--- src/rtl/display_scan_ctrl.sv ---
// -----------------------------------------------------------------------------
// display_scan_ctrl
//
// Scan controller for a multiplexed seven-segment display. The MCU side writes
// digit codes into a shadow bank. A commit request copies the shadow bank into
// the active bank, but only on a frame wrap, so a frame is never torn. Every
// digit slot starts with a blanking interval (anodes and segments off) to
// suppress ghosting, followed by the ON portion where the digit is driven.
//
// Ports
//   clk            system clock
//   reset          synchronous, active-high reset
//   wr_en          write strobe into the shadow bank
//   wr_addr        digit index for a write; indices >= NUM_DIGITS are dropped
//   wr_data        {blank, hex[3:0]}; blank=1 keeps the digit dark
//   commit_req     one-cycle request to copy shadow -> active at the next wrap
//   commit_pending a commit has been requested and not yet applied
//   commit_done    one-cycle pulse in the first cycle the new active bank holds
//   frame_tick     one-cycle pulse in the last displayed cycle of the frame
//   digit_sel      slot index matching the anode_n/seg_n currently driven
//   anode_n        active-low one-hot digit enable
//   seg_n          active-low segments {g,f,e,d,c,b,a}
//   dbg_state      slot phase FSM state (0 = BLANK, 1 = ON)
//
// Output timing: every output is a register. anode_n/seg_n/digit_sel show the
// slot position held by the counters in the previous cycle, so the display
// trails the counters by exactly one cycle. frame_tick and commit_done are
// registered from the wrap cycle and therefore line up with the last displayed
// cycle of the final digit.
// -----------------------------------------------------------------------------
module display_scan_ctrl #(
    parameter int NUM_DIGITS       = 5,
    parameter int CYCLES_PER_DIGIT = 83333,
    parameter int BLANK_CYCLES     = 1000
) (
    input  logic                  clk,
    input  logic                  reset,
    input  logic                  wr_en,
    input  logic [2:0]            wr_addr,
    input  logic [4:0]            wr_data,
    input  logic                  commit_req,
    output logic                  commit_pending,
    output logic                  commit_done,
    output logic                  frame_tick,
    output logic [2:0]            digit_sel,
    output logic [NUM_DIGITS-1:0] anode_n,
    output logic [6:0]            seg_n,
    output logic                  dbg_state
);

    localparam int             CW          = (CYCLES_PER_DIGIT > 1) ? $clog2(CYCLES_PER_DIGIT) : 1;
    localparam logic [CW-1:0]  CNT_LAST    = CW'(CYCLES_PER_DIGIT - 1);
    localparam logic [CW-1:0]  CNT_BLANK   = CW'(BLANK_CYCLES);
    localparam logic [2:0]     SLOT_LAST   = 3'(NUM_DIGITS - 1);
    localparam logic [4:0]     BLANK_ENTRY = 5'b10000;

    typedef enum logic {
        ST_BLANK = 1'b0,
        ST_ON    = 1'b1
    } state_t;

    // Slot position and phase
    logic [CW-1:0] cnt;
    logic [CW-1:0] cnt_next;
    logic [2:0]    slot;
    logic [2:0]    slot_next;
    state_t        state;
    state_t        state_next;
    logic          slot_end;
    logic          frame_wrap;

    // Digit banks
    logic [4:0] shadow [NUM_DIGITS];
    logic [4:0] active [NUM_DIGITS];

    // Next values for the registered outputs
    logic [NUM_DIGITS-1:0] anode_next;
    logic [6:0]            seg_next;
    logic [4:0]            cur_entry;
    logic                  do_commit;
    logic                  wr_ok;

    // Active-high gfedcba pattern for one hex digit.
    function automatic logic [6:0] hex_to_seg(input logic [3:0] h);
        logic [6:0] s;
        case (h)
            4'h0:    s = 7'b0111111;
            4'h1:    s = 7'b0000110;
            4'h2:    s = 7'b1011011;
            4'h3:    s = 7'b1001111;
            4'h4:    s = 7'b1100110;
            4'h5:    s = 7'b1101101;
            4'h6:    s = 7'b1111101;
            4'h7:    s = 7'b0000111;
            4'h8:    s = 7'b1111111;
            4'h9:    s = 7'b1101111;
            4'hA:    s = 7'b1110111;
            4'hB:    s = 7'b1111100;
            4'hC:    s = 7'b0111001;
            4'hD:    s = 7'b1011110;
            4'hE:    s = 7'b1111001;
            default: s = 7'b1110001;
        endcase
        return s;
    endfunction

    // ------------------------------------------------------------------
    // Slot counter and BLANK/ON phase FSM: next-state logic
    // ------------------------------------------------------------------
    always_comb begin
        slot_end   = (cnt == CNT_LAST);
        frame_wrap = slot_end && (slot == SLOT_LAST);
        cnt_next   = slot_end ? '0 : cnt + CW'(1);
        slot_next  = slot;
        if (slot_end) begin
            slot_next = (slot == SLOT_LAST) ? 3'd0 : slot + 3'd1;
        end
        // The phase is a pure function of where the counter lands next, so the
        // state register always agrees with cnt.
        state_next = (cnt_next < CNT_BLANK) ? ST_BLANK : ST_ON;
    end

    always_ff @(posedge clk) begin
        if (reset) begin
            cnt   <= '0;
            slot  <= 3'd0;
            state <= ST_BLANK;
        end else begin
            cnt   <= cnt_next;
            slot  <= slot_next;
            state <= state_next;
        end
    end

    assign dbg_state = state;

    // ------------------------------------------------------------------
    // Output decode for the position held in the counters this cycle
    // ------------------------------------------------------------------
    always_comb begin
        anode_next = '1;
        seg_next   = '1;
        cur_entry  = active[slot];
        if (state == ST_ON) begin
            anode_next[slot] = 1'b0;
            // A blanked digit keeps its anode enabled but lights no segment.
            if (!cur_entry[4]) begin
                seg_next = ~hex_to_seg(cur_entry[3:0]);
            end
        end
    end

    // A request arriving on the wrap cycle itself is honoured on that wrap.
    assign do_commit = frame_wrap && (commit_pending || commit_req);
    assign wr_ok     = wr_en && ({29'd0, wr_addr} < 32'(NUM_DIGITS));

    // ------------------------------------------------------------------
    // Banks, commit handshake and registered outputs
    // ------------------------------------------------------------------
    always_ff @(posedge clk) begin
        if (reset) begin
            anode_n        <= '1;
            seg_n          <= '1;
            digit_sel      <= 3'd0;
            frame_tick     <= 1'b0;
            commit_done    <= 1'b0;
            commit_pending <= 1'b0;
            for (int i = 0; i < NUM_DIGITS; i++) begin
                shadow[i] <= BLANK_ENTRY;
                active[i] <= BLANK_ENTRY;
            end
        end else begin
            anode_n     <= anode_next;
            seg_n       <= seg_next;
            digit_sel   <= slot;
            frame_tick  <= frame_wrap;
            commit_done <= do_commit;

            if (do_commit) begin
                // Non-blocking copy takes the shadow contents from before any
                // write landing on this same edge.
                active         <= shadow;
                commit_pending <= 1'b0;
            end else if (commit_req) begin
                commit_pending <= 1'b1;
            end

            if (wr_ok) begin
                shadow[wr_addr] <= wr_data;
            end
        end
    end

endmodule
--- config.mk ---
export PLATFORM = ihp-sg13g2
export DESIGN_NAME = display_scan_ctrl
export DESIGN_NICKNAME = d
export VERILOG_FILES = /design/src/rtl/display_scan_ctrl.sv
export SDC_FILE = /design/constraint.sdc
export NUM_CORES = 1
export LEC_CHECK = 0
export ABC_AREA = 0
export CORE_MARGIN = 25
export CORE_UTILIZATION = 45
export DETAILED_ROUTE_END_ITERATION = 16
export DONT_BUFFER_PORTS = 1
export HOLD_SLACK_MARGIN = 0.12
export PLACE_DENSITY = 0.77
export SLEW_MARGIN = 40
export SYNTH_ARGS = -nofsm -noshare
export SYNTH_HDL_FRONTEND = slang
export SYNTH_SLANG_ARGS = --single-unit
--- constraint.sdc ---
create_clock -name clk -period 1.3 [get_ports clk]
set_clock_uncertainty 0.05 [all_clocks]
set_input_delay 0.065 -clock clk [delete_from_list [all_inputs] [get_ports clk]]
set_output_delay 0.065 -clock clk [all_outputs]
set_load 0.03 [all_outputs]
==> impl_metrics.json, run 1 <==
{
  "power_mw": 5.48,
  "grt.total_usage": 0.0598,
  "antenna_found_initial": 0,
  "finish.utilization": 0.624,
  "timing.final.ws_setup_ns": -0.0124,
  "grt_pass1_wl_um": 22800,
  "die_x_um": 182,
  "ir_worst_vdd_mv": 8.83,
  "start_kind": "flip-flop",
  "clk_latency_ns": 0.34,
  "nNetsFinal": 672,
  "cts_tree": "built",
  "synthDistinctLibCells": 40,
  "crit_end": "seg_n[0]$_SDFF_PP1_",
  "pin_count": 31,
  "min_from": "wr_addr[0]",
  "r2r_slack_ns": -0.01,
  "fin_crit_ns": 1.31,
  "fin_crit_sh": 1.01,
  "critPathKind": "flip-flop to flip-flop",
  "vias": 3660,
  "clkSinkCount": 89,
  "cts_max_level": 4,
  "tap-cell-count": 0,
  "clockBufferDepth": 2,
  "violations": "fanout limit, setup timing",
  "endpoint_kind": "flip-flop",
  "critPathMaxFanout": 8,
  "crit_path_start": "slot[0]$_SDFFE_PP0P_",
  "vias_per_cell": 5.50,
  "clock.fmax_mhz": 762,
  "overflow": 0,
  "setup_viol_count_final": 3,
  "yosysWarnings": 1,
  "setup-tns-final_ns": -0.0227,
  "rr_endpoint": "seg_n[0]$_SDFF_PP1_",
  "slew-limit-headroom": 0.859,
  "routedWlPerCell_um": 22.7,
  "reg2reg_depth": 7,
  "drt_pass1_iterations": 4,
  "place.gp.congestion": 0.500,
  "numCtsBuffers": 17,
  "ys_ff_latch": 89,
  "final_hold_viol_count": 0,
  "synth_seq_area_share": 0.557,
  "routed_wl_um": 15100,
  "core-area_um2": 16800,
  "first_iter_violations": 160,
  "rows": 34,
  "dpl.hpwl_um": 9650,
  "syn-cell-area_um2": 7830,
  "tightest_slew_ns": 0.353,
  "p_per_area_nw_per_um2": 521,
  "clock-root-buffer": "buf_4",
  "dieArea_um2": 33100,
  "drive_above_1_share": 0.205,
  "synthCells": 447,
  "ant_nets": 0,
  "reg2reg_from": "slot[0]$_SDFFE_PP0P_",
  "total_leakage_power_nw": 468,
  "drv_slew": 0,
  "grt_max_degree": 37,
  "status": "complete, but fails checks",
  "synth.avg_cell_area_um2": 17.5,
  "syn2layout_area_growth_pct": 34.3,
  "worstPathArrival_ns": 1.48,
  "path_clk_slew_ns": 0.04,
  "required_ns": 1.47,
  "cap_violations": 0,
  "start_util": 0.465,
  "portBuffers": 0,
  "fanout_violations": 1,
  "n_antenna_cell": 0,
  "die_y_um": 182,
  "hold_path_class": "primary input to flip-flop",
  "grt_pass1_vias": 3606,
  "rsz0062_at_grt": "yes",
  "drc": 0
}
-- cell families after synthesis --
kind of cell    synth area share
simple gates               0.244
xor+xnor                  0.0352
buf+inv                   0.0466
compound gates            0.0816
other cells             0.000927
mux                       0.0343
flops                      0.557
-- through the flow --
step	cells	worst slack (ns)	cell area (µm²)	hold slack [ns]
floorplan	535	0.0152	8460	0.121
global route	665	-0.0868	10500	0.154
detailed placement	569	-0.0373	8590	0.0965
finish	665	-0.0124	10500	0.132
global placement	569	0.0324	8590	0.0941
CTS	642	0.00192	9810	0.130
-- cell usage after synthesis --
| master | number | share of area |
|---|---|---|
| inv_2 | 2 | 0.0019 |
| o21ai_1 | 12 | 0.014 |
| inv_1 | 8 | 0.0056 |
| nor4_1 | 4 | 0.0056 |
| mux4_1 | 1 | 0.0049 |
| a22oi_1 | 5 | 0.0069 |
| or3_1 | 1 | 0.0016 |
| or2_1 | 1 | 0.0012 |
| nand2b_1 | 12 | 0.014 |
| buf_4 | 2 | 0.0037 |
| buf_8 | 3 | 0.0090 |
| a21o_1 | 4 | 0.0065 |
| nand4_1 | 9 | 0.013 |
| buf_2 | 4 | 0.0046 |
| or4_2 | 1 | 0.0021 |
| buf_1 | 11 | 0.010 |
| xnor2_1 | 12 | 0.022 |
| nor3_1 | 6 | 0.0070 |
| or3_2 | 1 | 0.0019 |
| nor2b_2 | 2 | 0.0032 |
| dfrbpq_1 | 89 | 0.56 |
| and3_1 | 3 | 0.0049 |
| nor2_1 | 37 | 0.034 |
| nand3_1 | 24 | 0.028 |
| nor3_2 | 1 | 0.0021 |
| nand2_2 | 2 | 0.0028 |
| nand2_1 | 96 | 0.089 |
| and4_1 | 1 | 0.0019 |
| xor2_1 | 7 | 0.013 |
| mux2_1 | 5 | 0.012 |
| a221oi_1 | 3 | 0.0056 |
| nor2b_1 | 8 | 0.0093 |
| mux2_2 | 7 | 0.018 |
| nand3b_1 | 1 | 0.0016 |
| buf_16 | 2 | 0.012 |
| tiehi | 1 | 0.00093 |
| nor2_2 | 2 | 0.0028 |
| a21oi_1 | 42 | 0.049 |
| and2_1 | 13 | 0.015 |
| or4_1 | 2 | 0.0037 |
-- per-layer routing --
metal,track usage,routed length (µm),up-vias,part of all wire
Metal5,0,13,-,0.00086
Metal4,0.000403,414,6,0.027
Metal3,0.0920,6290,82,0.42
Metal2,0.154,8400,1650,0.56
Metal1,-,-,1922,-
-- flip-flops by register name, indices dropped and copies added (netlist names) --
name and count:
active 25, shadow 25, cnt 17, seg_n 7, anode_n 5, digit_sel 3
slot 3, commit_done 1, commit_pending 1, dbg_state 1, frame_tick 1
-- report_power, final --
group | switching (mW) | internal [mW]
registers | 0.0139 | 3.64
clock network | 0.712 | 0.945
logic | 0.0976 | 0.0707
total | 0.824 | 4.65
-- critical path, cell delays in order, from the launching register on --
cell and delay [ns]:
dfrbpq_2 0.20, buf_8 0.09, buf_1 0.09, mux4_1 0.23, a221oi_1 0.14, buf_2 0.15
inv_2 0.04, or4_1 0.20
-- area by class of cell --
| cell class | count | area, µm² |
|---|---|---|
| clock buffers | 17 | 392 |
| clock inverters | 7 | 38.1 |
| fillers | 819 | 6330 |
| inverters | 10 | 58.1 |
| multi-input cells | 325 | 3370 |
| flip-flops and latches | 89 | 4370 |
| tie cells | 89 | 646 |
| repair buffers | 128 | 1640 |
-- timing repair --
item	CTS	global route
hold buffers	46	0
setup endpoints to repair	6	44
setup buffers	3	16
hold endpoints to repair	84	0
pin swaps	2	31
gates resized for setup	6	103
-- placed cells by master, fill, tap and decap left out, types with 24 or more instances in the layout --
| cell | count |
|---|---|
| dfrbpq_1 | 82 |
| nand3_1 | 24 |
| tiehi | 89 |
| buf_8 | 25 |
| nor2_1 | 34 |
| dlygate4sd3_1 | 46 |
| nand2_1 | 57 |
| nand2_2 | 41 |
| buf_1 | 53 |
| a21oi_1 | 25 |
-- worst min path at each step --
stage	depth (start not counted)	end	slack, ns
global route	3	shadow[10]$_SDFFE_PP0P_	0.15
floorplan	2	shadow[15]$_SDFFE_PP0P_	0.12
global placement	1	cnt[1]$_SDFF_PP0_	0.09
detailed placement	1	cnt[1]$_SDFF_PP0_	0.1
finish	5	shadow[4]$_SDFFE_PP1P_	0.13
CTS	5	shadow[4]$_SDFFE_PP1P_	0.13
Power figures use the tool's default switching activity.
==> inputs of run 2 (changes only) <==
Settings changed: BUFFER_PORTS_ARGS set to -buffer_cell sg13g2_buf_1, DONT_BUFFER_PORTS 1 to not set, PLACE_DENSITY 0.77 to 0.79, REMOVE_ABC_BUFFERS set to 1.
==> run 2 against run 1 <==
The run still ends with fanout limit, setup timing unresolved. Total power is 0.47% lower. Global-route usage down 0.46 points. Combinational power fell by 2%. Count of clock-buffer cells in the layout unchanged.
==> impl_metrics.json, run 2 (synthesis gave the netlist of run 1 again) <==
{
  "grt_max_degree": 17,
  "dieArea_um2": 33100,
  "clkSinkCount": 89,
  "fin_crit_ns": 1.33,
  "status": "complete, but fails checks",
  "final_common_cell": "nand2_1",
  "start_util": 0.465,
  "dpl.hpwl_um": 9780,
  "vias_per_cell": 5.44,
  "grt_pass1_vias": 3580,
  "die_y_um": 182,
  "cts_max_level": 4,
  "hold_depth": 7,
  "drt_pass1_iterations": 6,
  "critPathMaxFanout": 6,
  "fanout_violations": 1,
  "routed_wl_um": 13700,
  "setup-tns-final_ns": -0.0651,
  "critPathKind": "flip-flop to flip-flop",
  "endpoint_kind": "flip-flop",
  "clock-root-buffer": "buf_4",
  "start_kind": "flip-flop",
  "tightest_slew_ns": 0.266,
  "grt.total_usage": 0.0553,
  "numCtsBuffers": 17,
  "clk_latency_ns": 0.33,
  "reg2reg_from": "slot[0]$_SDFFE_PP0P_",
  "portBuffers": 30,
  "setup_viol_count_final": 3,
  "ant_nets": 0,
  "path_clk_slew_ns": 0.04,
  "power_mw": 5.45,
  "reg2reg_depth": 8,
  "drive_above_1_share": 0.132,
  "final_hold_viol_count": 0,
  "cap_violations": 0,
  "hold_path_class": "primary input to flip-flop",
  "drc": 0,
  "drv_slew": 0,
  "min_from": "wr_addr[0]",
  "first_iter_violations": 195,
  "core-area_um2": 16800,
  "top_regs": "active (25), shadow (25), cnt (17)",
  "rsz0062_at_grt": "yes",
  "fin_crit_sh": 1.02,
  "rows": 34,
  "slew-limit-headroom": 0.894,
  "timing.final.ws_setup_ns": -0.0307,
  "p_per_area_nw_per_um2": 543,
  "routedWlPerCell_um": 20.3,
  "overflow": 0,
  "violations": "fanout limit, setup timing",
  "hold-worst-slack_ns": 0.159,
  "mostFrequentLayoutCells": "nand2_1, tiehi, buf_1",
  "hold_end": "shadow[11]$_SDFFE_PP0P_",
  "n_antenna_cell": 0,
  "total_leakage_power_nw": 482,
  "worstPathArrival_ns": 1.50,
  "rr_endpoint": "seg_n[3]$_SDFF_PP1_",
  "r2r_slack_ns": -0.03,
  "die_x_um": 182,
  "syn2layout_area_growth_pct": 28.4,
  "vias": 3665,
  "nNetsFinal": 681,
  "cts_tree": "built",
  "pin_count": 31,
  "grt_pass1_wl_um": 21600,
  "required_ns": 1.47,
  "ir_worst_vdd_mv": 10.1,
  "clockBufferDepth": 2,
  "clock.fmax_mhz": 751,
  "antenna_found_initial": 0,
  "tap-cell-count": 0,
  "place.gp.congestion": 0.496
}
## run 2: what timing repair did
action | 4_1_cts | 5_1_grt
hold endpoints to repair | 41 | 5
setup endpoints to repair | 28 | 48
resized for setup | 7 | 47
setup buffers | 1 | 14
hold buffers | 22 | 6
pin swaps | 1 | 11
cloned | 0 | 0
## run 2: how the worst max path moves through the flow
stage	startpoint	endpoint	slack [ns]	depth (start not counted)
after floorplan	slot[0]$_SDFFE_PP0P_	seg_n[5]$_SDFF_PP1_	-0.29	6
after global placement	slot[0]$_SDFFE_PP0P_	seg_n[0]$_SDFF_PP1_	0.003	8
after detailed placement	slot[0]$_SDFFE_PP0P_	seg_n[1]$_SDFF_PP1_	-0.08	8
after CTS	slot[2]$_SDFFE_PP0P_	active[4]$_SDFFE_PP1P_	0.0009	9
after global routing	slot[0]$_SDFFE_PP0P_	seg_n[6]$_SDFF_PP1_	-0.08	8
final	slot[0]$_SDFFE_PP0P_	seg_n[3]$_SDFF_PP1_	-0.03	8
## run 2: final cells by class
type | instances | area, µm²
sequential | 89 | 4370
clock buffer | 17 | 392
inverter | 10 | 61.7
clock inverter | 7 | 38.1
multi-input combinational | 325 | 3190
tie | 89 | 646
timing repair buffer | 137 | 1350
fill | 870 | 6790
## run 2: per-stage QoR
stage	cell area, µm²	instances	setup slack, ns	util
global route	10000	674	-0.0801	0.597
global placement	8870	608	0.00336	0.527
detailed placement	8870	608	-0.0764	0.527
CTS	9690	655	0.000897	0.575
finish	10000	674	-0.0307	0.597
floorplan	8160	513	-0.295	-
## run 2: power by group
part           switching (mW)  internal, mW  total (mW)
Clock                   0.693         0.944        1.64
Sequential             0.0130          3.64        3.65
Combinational          0.0985        0.0650       0.164
## run 2: layer usage
layer   routed length [µm]  GRT usage
Metal2                7520      0.145
Metal3                5680     0.0824
Metal4                 511   0.000403
Metal5                   0          0
## run 2: worst max-delay path, stage by stage, from the launching register on
cell,delay [ns]
dfrbpq_2,0.22
buf_2,0.11
mux2_2,0.18
a22oi_1,0.14
and2_2,0.16
buf_8,0.09
nand3b_1,0.08
a21oi_1,0.09
or3_2,0.10
